## src/rtl/tblink_rpc_invoke_initiator.sv

```systemverilog
// TBLink RPC invoke initiator: serialises user method calls into invoke frames and
// matches returning response frames against a small table of outstanding call IDs.
module tblink_rpc_invoke_initiator #(
   parameter int DATA_W          = 32,
   parameter int ID_W            = 8,
   parameter int METHOD_W        = 8,
   parameter int MAX_PARAMS      = 4,
   parameter int MAX_OUTSTANDING = 4
) (
   input  logic                                 clock_i,
   input  logic                                 reset_n_i,
   input  logic                                 req_valid_i,
   output logic                                 req_ready_o,
   input  logic [METHOD_W-1:0]                  req_method_i,
   input  logic [3:0]                           req_nparams_i,
   input  logic                                 req_blocking_i,
   input  logic [MAX_PARAMS*DATA_W-1:0]         req_params_i,
   output logic [ID_W-1:0]                      req_call_id_o,
   output logic                                 tx_valid_o,
   input  logic                                 tx_ready_i,
   output logic [DATA_W-1:0]                    tx_data_o,
   output logic                                 tx_last_o,
   input  logic                                 rx_valid_i,
   output logic                                 rx_ready_o,
   input  logic [DATA_W-1:0]                    rx_data_i,
   input  logic                                 rx_last_i,
   output logic                                 rsp_valid_o,
   input  logic                                 rsp_ready_i,
   output logic [ID_W-1:0]                      rsp_call_id_o,
   output logic [DATA_W-1:0]                    rsp_retval_o,
   output logic                                 rsp_err_o,
   output logic [$clog2(MAX_OUTSTANDING+1)-1:0] outstanding_o,
   output logic                                 err_unknown_id_o,
   output logic                                 err_proto_o
);

   localparam int TIDX_W = (MAX_OUTSTANDING > 1) ? $clog2(MAX_OUTSTANDING) : 1;
   localparam int PIDX_W = (MAX_PARAMS > 1) ? $clog2(MAX_PARAMS) : 1;
   localparam int CNT_W  = $clog2(MAX_OUTSTANDING+1);
   localparam logic [3:0] MAXP = 4'(MAX_PARAMS);

   localparam logic [1:0] TX_IDLE  = 2'd0;
   localparam logic [1:0] TX_HDR   = 2'd1;
   localparam logic [1:0] TX_PARAM = 2'd2;

   localparam logic [1:0] R_HDR  = 2'd0;
   localparam logic [1:0] R_DATA = 2'd1;
   localparam logic [1:0] R_OUT  = 2'd2;
   localparam logic [1:0] R_DROP = 2'd3;

   // ---------------- state ----------------
   logic [1:0]                          tx_st_q, tx_st_d;
   logic [3:0]                          pidx_q, pidx_d;
   logic [METHOD_W-1:0]                 meth_q;
   logic [3:0]                          np_q;
   logic                                blk_q;
   logic [ID_W-1:0]                     cid_q;
   logic [MAX_PARAMS-1:0][DATA_W-1:0]   par_q;
   logic [ID_W-1:0]                     id_cnt_q, id_cnt_d;

   logic [MAX_OUTSTANDING-1:0]            tbl_vld_q, tbl_vld_d;
   logic [MAX_OUTSTANDING-1:0][ID_W-1:0]  tbl_id_q, tbl_id_d;
   logic [CNT_W-1:0]                      out_q, out_d;

   logic [1:0]         rx_st_q, rx_st_d;
   logic [ID_W-1:0]    rsp_id_q, rsp_id_d;
   logic [DATA_W-1:0]  rsp_ret_q, rsp_ret_d;
   logic               rsp_err_q, rsp_err_d;
   logic [TIDX_W-1:0]  rsp_idx_q, rsp_idx_d;
   logic               drop_rsp_q, drop_rsp_d;
   logic               err_unk_q, err_unk_d;
   logic               err_proto_q, err_proto_d;

   // ---------------- call table lookup ----------------
   logic              next_busy, found_free, rx_hit;
   logic [TIDX_W-1:0] free_idx, rx_idx;
   logic [ID_W-1:0]   rx_id;

   assign rx_id = rx_data_i[ID_W-1:0];

   always_comb begin
      next_busy  = 1'b0;
      found_free = 1'b0;
      free_idx   = '0;
      rx_hit     = 1'b0;
      rx_idx     = '0;
      for (int i = 0; i < MAX_OUTSTANDING; i++) begin
         if (tbl_vld_q[i]) begin
            if (tbl_id_q[i] == id_cnt_q) next_busy = 1'b1;
            if (tbl_id_q[i] == rx_id) begin
               rx_hit = 1'b1;
               rx_idx = TIDX_W'(i);
            end
         end else if (!found_free) begin
            found_free = 1'b1;
            free_idx   = TIDX_W'(i);
         end
      end
   end

   // ---------------- TX path ----------------
   logic              accept, tx_hs;
   logic [DATA_W-1:0] hdr;
   logic [3:0]        np_in;

   assign req_ready_o   = (tx_st_q == TX_IDLE) && found_free && !next_busy;
   assign accept        = req_valid_i && req_ready_o;
   assign tx_hs         = tx_valid_o && tx_ready_i;
   assign np_in         = (req_nparams_i > MAXP) ? MAXP : req_nparams_i;
   assign req_call_id_o = id_cnt_q;

   always_comb begin
      hdr = '0;
      hdr[DATA_W-1 -: 2]         = 2'b01;
      hdr[ID_W+METHOD_W+4]       = blk_q;
      hdr[ID_W+METHOD_W +: 4]    = np_q;
      hdr[ID_W +: METHOD_W]      = meth_q;
      hdr[ID_W-1:0]              = cid_q;
   end

   always_comb begin
      tx_valid_o = 1'b0;
      tx_data_o  = '0;
      tx_last_o  = 1'b0;
      case (tx_st_q)
         TX_HDR: begin
            tx_valid_o = 1'b1;
            tx_data_o  = hdr;
            tx_last_o  = (np_q == 4'd0);
         end
         TX_PARAM: begin
            tx_valid_o = 1'b1;
            tx_data_o  = par_q[pidx_q[PIDX_W-1:0]];
            tx_last_o  = (pidx_q == np_q - 4'd1);
         end
         default: ;
      endcase
   end

   always_comb begin
      tx_st_d  = tx_st_q;
      pidx_d   = pidx_q;
      id_cnt_d = accept ? id_cnt_q + ID_W'(1) : id_cnt_q;
      case (tx_st_q)
         TX_IDLE:  if (accept) tx_st_d = TX_HDR;
         TX_HDR:   if (tx_hs) begin
                      tx_st_d = (np_q == 4'd0) ? TX_IDLE : TX_PARAM;
                      pidx_d  = 4'd0;
                   end
         TX_PARAM: if (tx_hs) begin
                      if (tx_last_o) tx_st_d = TX_IDLE;
                      else           pidx_d  = pidx_q + 4'd1;
                   end
         default:  tx_st_d = TX_IDLE;
      endcase
   end

   // ---------------- RX path ----------------
   logic rx_hs, rsp_hs, hdr_ok;

   assign rx_ready_o  = (rx_st_q != R_OUT);
   assign rsp_valid_o = (rx_st_q == R_OUT);
   assign rx_hs       = rx_valid_i && rx_ready_o;
   assign rsp_hs      = rsp_valid_o && rsp_ready_i;
   assign hdr_ok      = (rx_data_i[DATA_W-1 -: 2] == 2'b10) && rx_hit;

   always_comb begin
      rx_st_d     = rx_st_q;
      rsp_id_d    = rsp_id_q;
      rsp_ret_d   = rsp_ret_q;
      rsp_err_d   = rsp_err_q;
      rsp_idx_d   = rsp_idx_q;
      drop_rsp_d  = drop_rsp_q;
      err_unk_d   = 1'b0;
      err_proto_d = 1'b0;
      case (rx_st_q)
         R_HDR: if (rx_hs) begin
            if (!hdr_ok) begin
               err_unk_d  = 1'b1;
               drop_rsp_d = 1'b0;
               if (!rx_last_i) rx_st_d = R_DROP;
            end else begin
               rsp_id_d  = rx_id;
               rsp_err_d = rx_data_i[DATA_W-3];
               rsp_idx_d = rx_idx;
               rsp_ret_d = '0;
               rx_st_d   = rx_last_i ? R_OUT : R_DATA;
            end
         end
         R_DATA: if (rx_hs) begin
            rsp_ret_d = rx_data_i;
            if (rx_last_i) rx_st_d = R_OUT;
            else begin
               // over-long response: keep the retval, drain the tail, then deliver
               err_proto_d = 1'b1;
               drop_rsp_d  = 1'b1;
               rx_st_d     = R_DROP;
            end
         end
         R_DROP: if (rx_hs && rx_last_i) rx_st_d = drop_rsp_q ? R_OUT : R_HDR;
         R_OUT:  if (rsp_hs) rx_st_d = R_HDR;
         default: rx_st_d = R_HDR;
      endcase
   end

   assign rsp_call_id_o    = rsp_id_q;
   assign rsp_retval_o     = rsp_ret_q;
   assign rsp_err_o        = rsp_err_q;
   assign err_unknown_id_o = err_unk_q;
   assign err_proto_o      = err_proto_q;
   assign outstanding_o    = out_q;

   // ---------------- table update ----------------
   // alloc always lands on a free slot and free on a valid one, so both may apply together
   always_comb begin
      tbl_vld_d = tbl_vld_q;
      tbl_id_d  = tbl_id_q;
      out_d     = out_q;
      if (rsp_hs) tbl_vld_d[rsp_idx_q] = 1'b0;
      if (accept) begin
         tbl_vld_d[free_idx] = 1'b1;
         tbl_id_d[free_idx]  = id_cnt_q;
      end
      if (accept && !rsp_hs)      out_d = out_q + CNT_W'(1);
      else if (rsp_hs && !accept) out_d = out_q - CNT_W'(1);
   end

   always_ff @(posedge clock_i) begin
      if (!reset_n_i) begin
         tx_st_q     <= TX_IDLE;
         pidx_q      <= '0;
         meth_q      <= '0;
         np_q        <= '0;
         blk_q       <= 1'b0;
         cid_q       <= '0;
         par_q       <= '0;
         id_cnt_q    <= '0;
         tbl_vld_q   <= '0;
         tbl_id_q    <= '0;
         out_q       <= '0;
         rx_st_q     <= R_HDR;
         rsp_id_q    <= '0;
         rsp_ret_q   <= '0;
         rsp_err_q   <= 1'b0;
         rsp_idx_q   <= '0;
         drop_rsp_q  <= 1'b0;
         err_unk_q   <= 1'b0;
         err_proto_q <= 1'b0;
      end else begin
         tx_st_q     <= tx_st_d;
         pidx_q      <= pidx_d;
         id_cnt_q    <= id_cnt_d;
         if (accept) begin
            meth_q <= req_method_i;
            np_q   <= np_in;
            blk_q  <= req_blocking_i;
            cid_q  <= id_cnt_q;
            par_q  <= req_params_i;
         end
         tbl_vld_q   <= tbl_vld_d;
         tbl_id_q    <= tbl_id_d;
         out_q       <= out_d;
         rx_st_q     <= rx_st_d;
         rsp_id_q    <= rsp_id_d;
         rsp_ret_q   <= rsp_ret_d;
         rsp_err_q   <= rsp_err_d;
         rsp_idx_q   <= rsp_idx_d;
         drop_rsp_q  <= drop_rsp_d;
         err_unk_q   <= err_unk_d;
         err_proto_q <= err_proto_d;
      end
   end

endmodule
```

## config.mk

```make
export PLATFORM = ihp-sg13g2
export DESIGN_NAME = tblink_rpc_invoke_initiator
export DESIGN_NICKNAME = d
export VERILOG_FILES = /design/src/rtl/tblink_rpc_invoke_initiator.sv
export SDC_FILE = /design/constraint.sdc
export NUM_CORES = 1
export LEC_CHECK = 0
export BUFFER_PORTS_ARGS = -buffer_cell sg13g2_buf_1
export CAP_MARGIN = 25
export CORE_UTILIZATION = 55
export DETAILED_ROUTE_END_ITERATION = 10
export PLACE_DENSITY = 0.81
export SYNTH_ARGS = -nofsm -noshare
export SYNTH_HDL_FRONTEND = slang
export SYNTH_SLANG_ARGS = --single-unit
```

## constraint.sdc

```tcl
create_clock -name clock_i -period 2.8 [get_ports clock_i]
set_input_delay 0.42 -clock clock_i [delete_from_list [all_inputs] [get_ports clock_i]]
set_output_delay 0.42 -clock clock_i [all_outputs]
set_load 0.03 [all_outputs]
```

==> reports/metrics.cfg, run 1 <==
[outcome]
run_status=finished clean

[global_routing]
global_route_wire_length_before_repair_mm=78.24
grt.total_usage_pct=10.88
first_global_vias=11472
grt_start_max_net_pins=9
antenna_found_initial=0
globalRoute.totalOverflow=0

[yosys]
synth.most_common_cell=sg13g2_dfrbpq_1
syn-mean-instance-area_um2=17.76
synth_commonest_cells=249 x sg13g2_dfrbpq_1, 212 x sg13g2_nand2_1, 175 x sg13g2_a21oi_1
syn_area_mm2=0.02424
yosysSeqAreaShare_pct=50.33
postSynthRegisterBits=249
synth_area_leader_cell=sg13g2_dfrbpq_1
synth_cells=1365
yosys-top-cells-area=sg13g2_dfrbpq_1 50%, sg13g2_a21oi_1 6.6%, sg13g2_nand2_1 6.3%
synthDominantCellAreaShare_pct=50.33
synth.yosys.warnings=1
synth-main-ff-cell=sg13g2_dfrbpq_1
ys_types=35

[routing]
drt_iter0_markers=540
drt_first_pass_iters=4
wire_length_per_cell_um=25.52
detail-route-antenna-nets=0
dr_total_vias=10789
drc=0
via_cell_ratio=5.530
routed_wl_mm=49.78

[floorplanning]
die_w_um=244.9
die_h_um=244.9
dieArea_mm2=0.05999
ioPinCount=271
placeableCoreArea_mm2=0.04351
n_tap_cell=0
start_util_pct=55.71
rows=55

[layout]
diodes=0
layout-area-overhead-vs-synth_pct=20.98
fillerInstances=2062
multi_input_area_mm2=0.01035
area.sequential_mm2=0.01220
final_layout_size_suffix_gt1_share_pct=4.767
finish.net_count=2131

[timing]
layout_setup_ws_ns=0.6011
measured_slew_at_the_worst_slew_check_pin_ns=0.4093
hold_viol=0
worst_slew_margin_pct=83.68
max_freq_mhz=454.8
fin_worst_skew_ns=0.01428
finalCriticalPeriod_ns=2.199
finalSetupViolCount=0
number_of_max_fanout_violations_in_the_final_report=0
setup_total_negative_slack_ns=0
timing.final.max_slew_violations=0
rsz0062_at_grt=no
period_share_pct=78.53

[clock_network]
cts_made_buffers=41
post-cts-setup-buffers=0
cts_resized=0
clk_path_buf_depth=3
cts.htree.levels=3
cts_hold_buf=0
cts_root_buffer=sg13g2_buf_8
cts_num_sinks=249
worst_skew_pair.late_latency_ns=0.30
cts_tree=built
clkTransAtPathRegs_ns=0.02

[power_and_ir_drop]
worst_vdd_ir_uv=12050
power_per_cell_area_mw_per_mm2=323.1
design_power_total_mw=9.473
power.leakage_nw=1047

[placed_design]
hpwl_mm=39.87
globalplace.congestion=0.5975
place_worst_setup_slack_ns=0.6565
port-buffer-count=270

[run]
max_cap_violations=0

[setup_path]
crit_path_frequent_cell=sg13g2_buf_1
crit_path_cell_trace=buf_1 -> xor2_1 -> nor4_1 -> and4_1 -> nor3_2 -> buf_1 -> and2_1 -> buf_1
reg2reg_from=req_call_id_o[2]
startpoint_type=flip-flop
r2r-end=par_q[17]
data_arrival_time_of_the_worst_path_ns=1.78
timing.setup.critical_path_class=reg2out
crit_slowest_cell=sg13g2_dfrbpq_1
cp_slowest_stage_delay_ns=0.24
rrSetupSlack_ns=0.63
cp-end-kind=primary output
timing.reg2reg.worst_path_depth=12
largest_fanout_of_any_net_on_the_critical_path=8
worst-endpoint-required_ns=2.38

[min_path]
worstHoldEndpoint=par_q[25]
hold_path_class=in2reg
timing.hold.worst.start=req_params_i[25]
hold-path-cell-count=3

==> final cells by class <==
class,count,area share [%]
clock buffers,42,5.828
clock inverters,1,0.01856
inverters,32,0.5940
multi-input cells,959,35.31
flip-flops and latches,249,41.60
tie cells,249,6.163
repair buffers,419,10.49
==> sequential cells by signal, summed over array words and instances (netlist names) <==
register	cells
blk_q	1
cid_q	8
drop_rsp_q	1
err_proto_o	1
err_unknown_id_o	1
meth_q	8
np_q	3
outstanding_o	3
par_q	128
pidx_q	4
req_call_id_o	8
rsp_call_id_o	8
rsp_err_o	1
rsp_idx_q	2
rsp_retval_o	32
rx_st_q	2
tbl_id_q	32
tbl_vld_q	4
tx_st_q	2
==> worst max-delay path: cells and delay by family (launching register included) <==
| family | cells | cell delay [ns] |
|---|---|---|
| buffers and inverters | 3 | 0.60 |
| flip-flops | 1 | 0.24 |
| XOR/XNOR | 1 | 0.17 |
| AND/OR/NAND/NOR | 4 | 0.46 |
==> metal layers <==
| metal | track usage (%) | wire length [um] | vias to the layer above |
|---|---|---|---|
| Metal1 | - | - | 5729 |
| Metal2 | 26.80 | 26000 | 4868 |
| Metal3 | 17.62 | 22670 | 192 |
| Metal4 | 0.02880 | 1113 | 0 |
| Metal5 | 0 | 0 | - |
==> worst max path at each step <==
stage / start / endpoint / slack (ns) / cells past startpoint
after floorplan: rx_data_i[2] / rsp_retval_o[17] / 1.18 / 9
after global placement: rx_data_i[7] / rsp_retval_o[15] / 0.67 / 10
after detailed placement: rx_data_i[2] / rsp_retval_o[19] / 0.66 / 10
after CTS: tx_st_q[1] / tx_data_o[15] / 0.59 / 7
after global routing: req_call_id_o[2] / par_q[84] / 0.42 / 12
final: req_call_id_o[2] / req_ready_o / 0.60 / 8
==> power by group <==
part | switching, mW | internal (mW)
Combinational | 0.629 | 0.536
Sequential | 0.116 | 5.20
Clock | 1.05 | 1.95
==> cell families after synthesis <==
kind of cell    share of synthesized area [%]
mux                                     6.902
flops                                   50.33
xor+xnor                                4.372
compound gates                          10.72
other cells                           0.02994
buf+inv                                 6.924
simple gates                            20.72
==> metrics by stage <==
step | hold slack (ns) | instance area [um2] | util (%) | instances
final | 0.2916 | 29320 | 67.40 | 1951
after global routing | 0.2652 | 29320 | 67.40 | 1951
after CTS | 0.2700 | 29320 | 67.40 | 1951
after detailed placement | 0.2921 | 27610 | 63.46 | 1908
after global placement | 0.2875 | 27610 | 63.46 | 1908
after floorplan | 0.2820 | 26040 | - | 1613
==> cell usage in the layout (no fill, tap or decap), types with 25 or more instances in the layout <==
cell type          n
sg13g2_mux2_1     25
sg13g2_inv_1      33
sg13g2_xnor2_1    47
sg13g2_nand3_1    25
sg13g2_a21oi_1   175
sg13g2_mux4_1     32
sg13g2_nor2_1     35
sg13g2_nand3b_1   34
sg13g2_dfrbpq_1  249
sg13g2_a21oi_2    30
sg13g2_buf_1     411
sg13g2_xor2_1     26
sg13g2_buf_16     33
sg13g2_nand2_1   212
sg13g2_and2_1     46
sg13g2_nand2b_1  169
sg13g2_a22oi_1    25
sg13g2_tiehi     249
No activity file was read; power rests on OpenSTA's default activity.
==> inputs of run 2 (changes only) <==
Clock period 2.8 ns to 2.3 ns, I/O delays scaled along.
==> run 2 against run 1 <==
Sequential power grew 22%. Clock-buffer cell count is the same. Sequential share of layout area shrank 0.18 points. Clock power grew 22%. Die area is the same. Cell area grew 0.44%. Non-clock buffer count grew 15. Routed wire length grew 2.0%. Flip-flop and latch count is the same. Via count grew 0.87%. Clock skew shrank 0.0053 ns. Setup slack lost 0.33 ns.
==> reports/metrics.cfg, run 2 (synthesized netlist as in run 1, its figures left out) <==
[placed_design]
dp.cells=1923  ; +0.79%
port-buffer-count=270  ; unchanged
globalplace.congestion=0.6008  ; +0.55%
hpwl_mm=40.56  ; +1.7%
postPlaceCellArea_mm2=0.02774  ; +0.47%

[setup_path]
largest_fanout_of_any_net_on_the_critical_path=8  ; unchanged
timing.reg2reg.worst_path_depth=12  ; unchanged
reg2reg_from=req_call_id_o[3]
data_arrival_time_of_the_worst_path_ns=1.69  ; -0.09 ns
startpoint_type=flip-flop
crit_path_frequent_cell=sg13g2_buf_1
path_buf_inv=3  ; unchanged
crit_path_cell_trace=inv_1 -> nor2_1 -> buf_1 -> and2_1 -> buf_1
crit_slowest_cell=sg13g2_nor2_1
r2r-end=par_q[79]
critical_path.top_delay_family=simple AND/OR/NAND/NOR gates
cp-end-kind=primary output
cp_slowest_stage_delay_ns=0.45  ; +0.21 ns
timing.setup.critical_path_class=reg2out
rrSetupSlack_ns=0.37  ; -0.26 ns
worst-endpoint-required_ns=1.96  ; -0.42 ns

[global_routing]
global_route_wire_length_before_repair_mm=79.23  ; +1.3%
grt.total_usage_pct=11.04  ; +0.16 points
globalRoute.totalOverflow=0  ; unchanged
gr-max-usage-layer=Metal2
antenna_found_initial=0  ; unchanged
use_metal3_pct=17.56  ; -0.062 points
use_metal4_pct=0.1728  ; +0.14 points
first_global_vias=11484  ; +0.10%
global_routing_usage_on_metal2_pct=27.46  ; +0.66 points
grt_start_max_net_pins=9  ; unchanged

[clock_network]
cts_tree=built
clk_path_buf_depth=3  ; unchanged
cts_resized=0  ; unchanged
worst_skew_pair.late_latency_ns=0.30  ; about the same
cts_hold_buf=0  ; unchanged
clkTransAtPathRegs_ns=0.03  ; about the same
post-cts-setup-buffers=0  ; unchanged
cts_root_buffer=sg13g2_buf_8
cts_num_sinks=249  ; unchanged
cts.htree.levels=3  ; unchanged
cts_made_buffers=41  ; unchanged

[timing]
measured_slew_at_the_worst_slew_check_pin_ns=0.5576  ; +0.1483 ns
hold_viol=0  ; unchanged
period_share_pct=88.38
setup_total_negative_slack_ns=0  ; unchanged
finalSetupViolCount=0  ; unchanged
finalCriticalPeriod_ns=2.033
number_of_max_fanout_violations_in_the_final_report=0  ; unchanged
fin_worst_skew_ns=0.008981  ; -0.005301 ns
max_freq_mhz=491.9
rsz0062_at_grt=no
timing.final.max_slew_violations=0  ; unchanged
finalHoldWorstSlack_ns=0.2206  ; -0.07096 ns
worst_slew_margin_pct=77.76  ; -5.9 points

[layout]
layout-area-overhead-vs-synth_pct=21.51
register_with_the_highest_flop_count=par_q
area.sequential_mm2=0.01220  ; unchanged
final_cell_mix=423 x sg13g2_buf_1, 249 x sg13g2_dfrbpq_1, 249 x sg13g2_tiehi
multi_input_area_mm2=0.01035  ; unchanged
final_area_mm2=0.02945  ; +0.44%
final_layout_size_suffix_gt1_share_pct=4.883  ; +0.12 points
stdcell_count=1966  ; +0.77%
utilization_pct=67.69  ; +0.30 points
number_of_flip_flops_in_the_largest_register=128  ; unchanged
finish.net_count=2146  ; +0.70%
fillerInstances=2079  ; +0.82%
mostFrequentLayoutCell=sg13g2_buf_1
diodes=0  ; unchanged

[floorplanning]
die_h_um=244.9  ; unchanged
placeableCoreArea_mm2=0.04351  ; unchanged
dieArea_mm2=0.05999  ; unchanged
die_w_um=244.9  ; unchanged
start_util_pct=55.71  ; unchanged
ioPinCount=271  ; unchanged
rows=55  ; unchanged
n_tap_cell=0  ; unchanged

[routing]
via_cell_ratio=5.536  ; +0.10%
drt_first_pass_iters=4  ; unchanged
wire_length_per_cell_um=25.84  ; +1.3%
routed_wl_mm=50.80  ; +2.0%
dr_total_vias=10883  ; +0.87%
drc=0  ; unchanged
detail-route-antenna-nets=0  ; unchanged
drt_iter0_markers=567  ; +5.0%

[min_path]
hold-path-cell-count=3  ; unchanged
hold_path_class=in2reg
worstHoldEndpoint=par_q[95]
timing.hold.worst.start=req_params_i[95]

[run]
max_cap_violations=0  ; unchanged

[power_and_ir_drop]
power.leakage_nw=1031  ; -1.5%
worst_vdd_ir_uv=9194  ; -24%
power_per_cell_area_mw_per_mm2=392.8  ; +22%

[outcome]
run_status=finished clean

[run 2: changes by cell type in the layout (fill, tap and decap cells not counted), sizes merged]
| cell | before | now |
|---|---|---|
| buf | 461 | 476 |
[run 2: worst reg2reg max path: cells and delay by family, from the launching register on]
| family | cells | stage delay (ns) |
|---|---|---|
| AO/OA/AOI/OAI | 1 | 0.06 |
| XOR/XNOR | 1 | 0.12 |
| buffers and inverters | 5 | 0.76 |
| flip-flops | 1 | 0.25 |
| AND/OR/NAND/NOR | 5 | 0.59 |
[run 2: worst max path at each step]
stage                       from          endpoint  slack, ns  cells after the start
finish                tx_st_q[1]     tx_data_o[24]       0.27                      5
CTS                   tx_st_q[1]     tx_data_o[31]       0.19                      5
global placement    rx_data_i[1]  rsp_retval_o[15]       0.40                     10
detailed placement  rx_data_i[0]  rsp_call_id_o[3]       0.30                      9
global route          tx_st_q[1]     tx_data_o[31]       0.06                      5
floorplan           rx_data_i[2]  rsp_retval_o[17]       0.75                      9
[run 2: power by group]
part           switching (mW)  total [mW]  internal, mW
Sequential              0.147        6.47          6.33
Combinational           0.775        1.45         0.672
Clock                    1.28        3.65          2.37
Total                    2.20        11.6          9.37
[run 2: area by class of cell]
| cell class | count | share of cell area, % |
|---|---|---|
| sequential | 249 | 41.42 |
| multi-input combinational | 959 | 35.16 |
| timing repair buffer | 434 | 10.88 |
| tie | 249 | 6.136 |
| clock buffer | 42 | 5.803 |
| inverter | 32 | 0.5914 |
| clock inverter | 1 | 0.01848 |
[run 2: metrics by stage]
step / worst slack [ns] / total power [mW]
floorplan: 0.7511 / 7.589
global placement: 0.3995 / 7.899
detailed placement: 0.2999 / 7.944
CTS: 0.1913 / 11.58
global route: 0.06409 / 11.93
finish: 0.2673 / 11.57
[run 2: metal layers]
metal   up-vias  wire, um
Metal4        4      1224
Metal5        -        25
Metal2     4906     27140
Metal1     5765         -
Metal3      208     22410
==> inputs of run 3 (changes only) <==
Settings changed: BUFFER_PORTS_ARGS -buffer_cell sg13g2_buf_1 to unset, DONT_BUFFER_PORTS set to 1, PLACE_DENSITY 0.81 to 0.73.
==> run 3 against run 2 <==
First-iteration DRC count fell by 3.5%. Largest power group unchanged. Utilization fell by 4.3 points. Clock-buffer cell count did not move. Sequential share of layout area rose by 2.8 points. Highest routed layer is now Metal4. Register-to-register slack got worse by 0.20 ns. Critical path type is now reg2reg. Combinational power fell by 9%. Sequential power rose by 0.8%.
==> reports/metrics.cfg, run 3 (synthesized netlist as in run 1, its figures left out) <==
[outcome]
run_status=finished clean

[global_routing]
grt_start_max_net_pins=42  ; +33
first_global_vias=10202  ; -11%
grt.total_usage_pct=10.53  ; -0.51 points
globalRoute.totalOverflow=0  ; unchanged
antenna_found_initial=0  ; unchanged
global_route_wire_length_before_repair_mm=74.35  ; -6.2%

[timing]
hold_viol=0  ; unchanged
setup_total_negative_slack_ns=0  ; unchanged
worst_slew_margin_pct=81.34  ; +3.6 points
rsz0062_at_grt=no
finalSetupViolCount=0  ; unchanged
period_share_pct=92.80  ; +4.4 points
layout_setup_ws_ns=0.1656  ; -0.1016 ns
timing.final.max_slew_violations=0  ; unchanged
fin_worst_skew_ns=0.008031  ; -0.0009502 ns
measured_slew_at_the_worst_slew_check_pin_ns=0.4678  ; -0.08983 ns
finalCriticalPeriod_ns=2.134  ; +0.1016 ns
number_of_max_fanout_violations_in_the_final_report=0  ; unchanged
max_freq_mhz=468.5  ; -4.8%

[floorplanning]
n_tap_cell=0  ; unchanged
ioPinCount=271  ; unchanged
die_h_um=244.9  ; unchanged
dieArea_mm2=0.05999  ; unchanged
start_util_pct=55.71  ; unchanged
placeableCoreArea_mm2=0.04351  ; unchanged
die_w_um=244.9  ; unchanged
rows=55  ; unchanged

[clock_network]
clkTransAtPathRegs_ns=0.03  ; about the same
clk_path_buf_depth=3  ; unchanged
cts_tree=built
post-cts-setup-buffers=0  ; unchanged
cts_made_buffers=41  ; unchanged
cts_hold_buf=0  ; unchanged
cts.htree.levels=3  ; unchanged
cts_num_sinks=249  ; unchanged
worst_skew_pair.late_latency_ns=0.29  ; about the same
cts_resized=0  ; unchanged
cts_root_buffer=sg13g2_buf_8

[layout]
stdcell_count=1693  ; -14%
diodes=0  ; unchanged
final_area_mm2=0.02760  ; -6.3%
final_layout_size_suffix_gt1_share_pct=6.615  ; +1.7 points
final_cell_mix=249 x sg13g2_dfrbpq_1, 249 x sg13g2_tiehi, 212 x sg13g2_nand2_1
layout-area-overhead-vs-synth_pct=13.85
number_of_flip_flops_in_the_largest_register=128  ; unchanged
register_with_the_highest_flop_count=par_q
finish.net_count=1873  ; -13%

[routing]
wire_length_on_metal3_mm=22.14  ; -1.2%
routed_wl_mm=48.84  ; -3.9%
detail-route-antenna-nets=0  ; unchanged
wire_length_per_cell_um=28.85  ; +12%
drt_iter0_markers=547  ; -3.5%
dr_total_vias=10007  ; -8.0%
via_cell_ratio=5.911  ; +6.8%
route.layer.metal2.wl_mm=25.76  ; -5.1%
drt_first_pass_iters=4  ; unchanged
metal4_wire_len_um=934  ; -24%
drc=0  ; unchanged

[setup_path]
reg2reg_from=req_call_id_o[1]
rrSetupSlack_ns=0.17  ; -0.20 ns
startpoint_type=flip-flop
r2r-end=par_q[89]
cp_slowest_stage_delay_ns=0.39  ; -0.06 ns
timing.setup.critical_path_class=reg2reg
crit_slowest_cell=sg13g2_dfrbpq_1
crit_path_cell_trace=xor2_1 -> nor3_1 -> and4_1 -> nor3_2 -> and2_1 -> buf_8 -> buf_2 -> buf_1 -> buf_1 -> nand2_1 -> a21oi_1
worst-endpoint-required_ns=2.45  ; +0.49 ns
largest_fanout_of_any_net_on_the_critical_path=8  ; unchanged
data_arrival_time_of_the_worst_path_ns=2.28  ; +0.59 ns
crit_path_frequent_cell=sg13g2_buf_1
timing.reg2reg.worst_path_depth=11  ; -1
cp-end-kind=flip-flop

[power_and_ir_drop]
design_power_total_mw=11.48  ; -0.74%
worst_vdd_ir_uv=21360  ; +130%
power_per_cell_area_mw_per_mm2=416.1  ; +5.9%
power.leakage_nw=1137  ; +10%

[min_path]
worstHoldEndpoint=err_proto_o
hold_path_class=in2reg
hold-path-cell-count=1  ; -2
timing.hold.worst.start=rx_last_i

[placed_design]
hpwl_mm=38.61  ; -4.8%
dp.cells=1650  ; -14%
port-buffer-count=0  ; -100%
postPlaceCellArea_mm2=0.02588  ; -6.7%
place_worst_setup_slack_ns=0.1728  ; -0.1271 ns
globalplace.congestion=0.5648  ; -6.0%

[run]
max_cap_violations=0  ; unchanged

-- run 3: cell count changes in the layout (fill, tap and decap cells not counted) --
cell / change
sg13g2_buf_1: -289
sg13g2_buf_4: +4
sg13g2_buf_2: +7
sg13g2_buf_8: +5
-- run 3: power breakdown --
part / internal (mW) / total (mW) / switching [mW]
clock: 2.37 / 3.64 / 1.27
combinational: 0.647 / 1.32 / 0.673
sequential: 6.33 / 6.52 / 0.191
total: 9.34 / 11.5 / 2.14
-- run 3: cell type report --
class,instances,area (um2)
clock buffer,42,1709
clock inverter,1,5.443
fill,2172,15910
inverter,32,174.2
multi-input combinational,959,10350
sequential,249,12200
tie,249,1807
timing repair buffer,161,1346
-- run 3: per-layer routing --
metal,global-route usage [%],part of all wire [%]
Metal4,0,1.9
Metal2,26.22,53
Metal3,16.86,45
Metal5,0,0
-- run 3: through the flow --
stage	hold slack, ns	util [%]
final	0.1193	63.42
after global routing	0.07239	63.42
after CTS	0.09143	63.42
after detailed placement	0.2958	59.48
after global placement	0.2925	59.45
after floorplan	0.2820	-
-- run 3: worst max path at each step --
stage	from	end	slack, ns
global route	req_call_id_o[1]	par_q[89]	0.02
global placement	req_call_id_o[1]	par_q[110]	0.31
finish	req_call_id_o[1]	par_q[89]	0.17
CTS	req_call_id_o[1]	par_q[89]	0.15
detailed placement	req_call_id_o[1]	par_q[89]	0.17
floorplan	rx_data_i[2]	rsp_retval_o[17]	0.75
-- run 3: critical path: cells and delay by family, from the launching register on --
family | cells | cell delay [ns]
simple gates | 5 | 0.82
flops | 1 | 0.39
buf+inv | 4 | 0.48
xor+xnor | 1 | 0.19
compound gates | 1 | 0.10
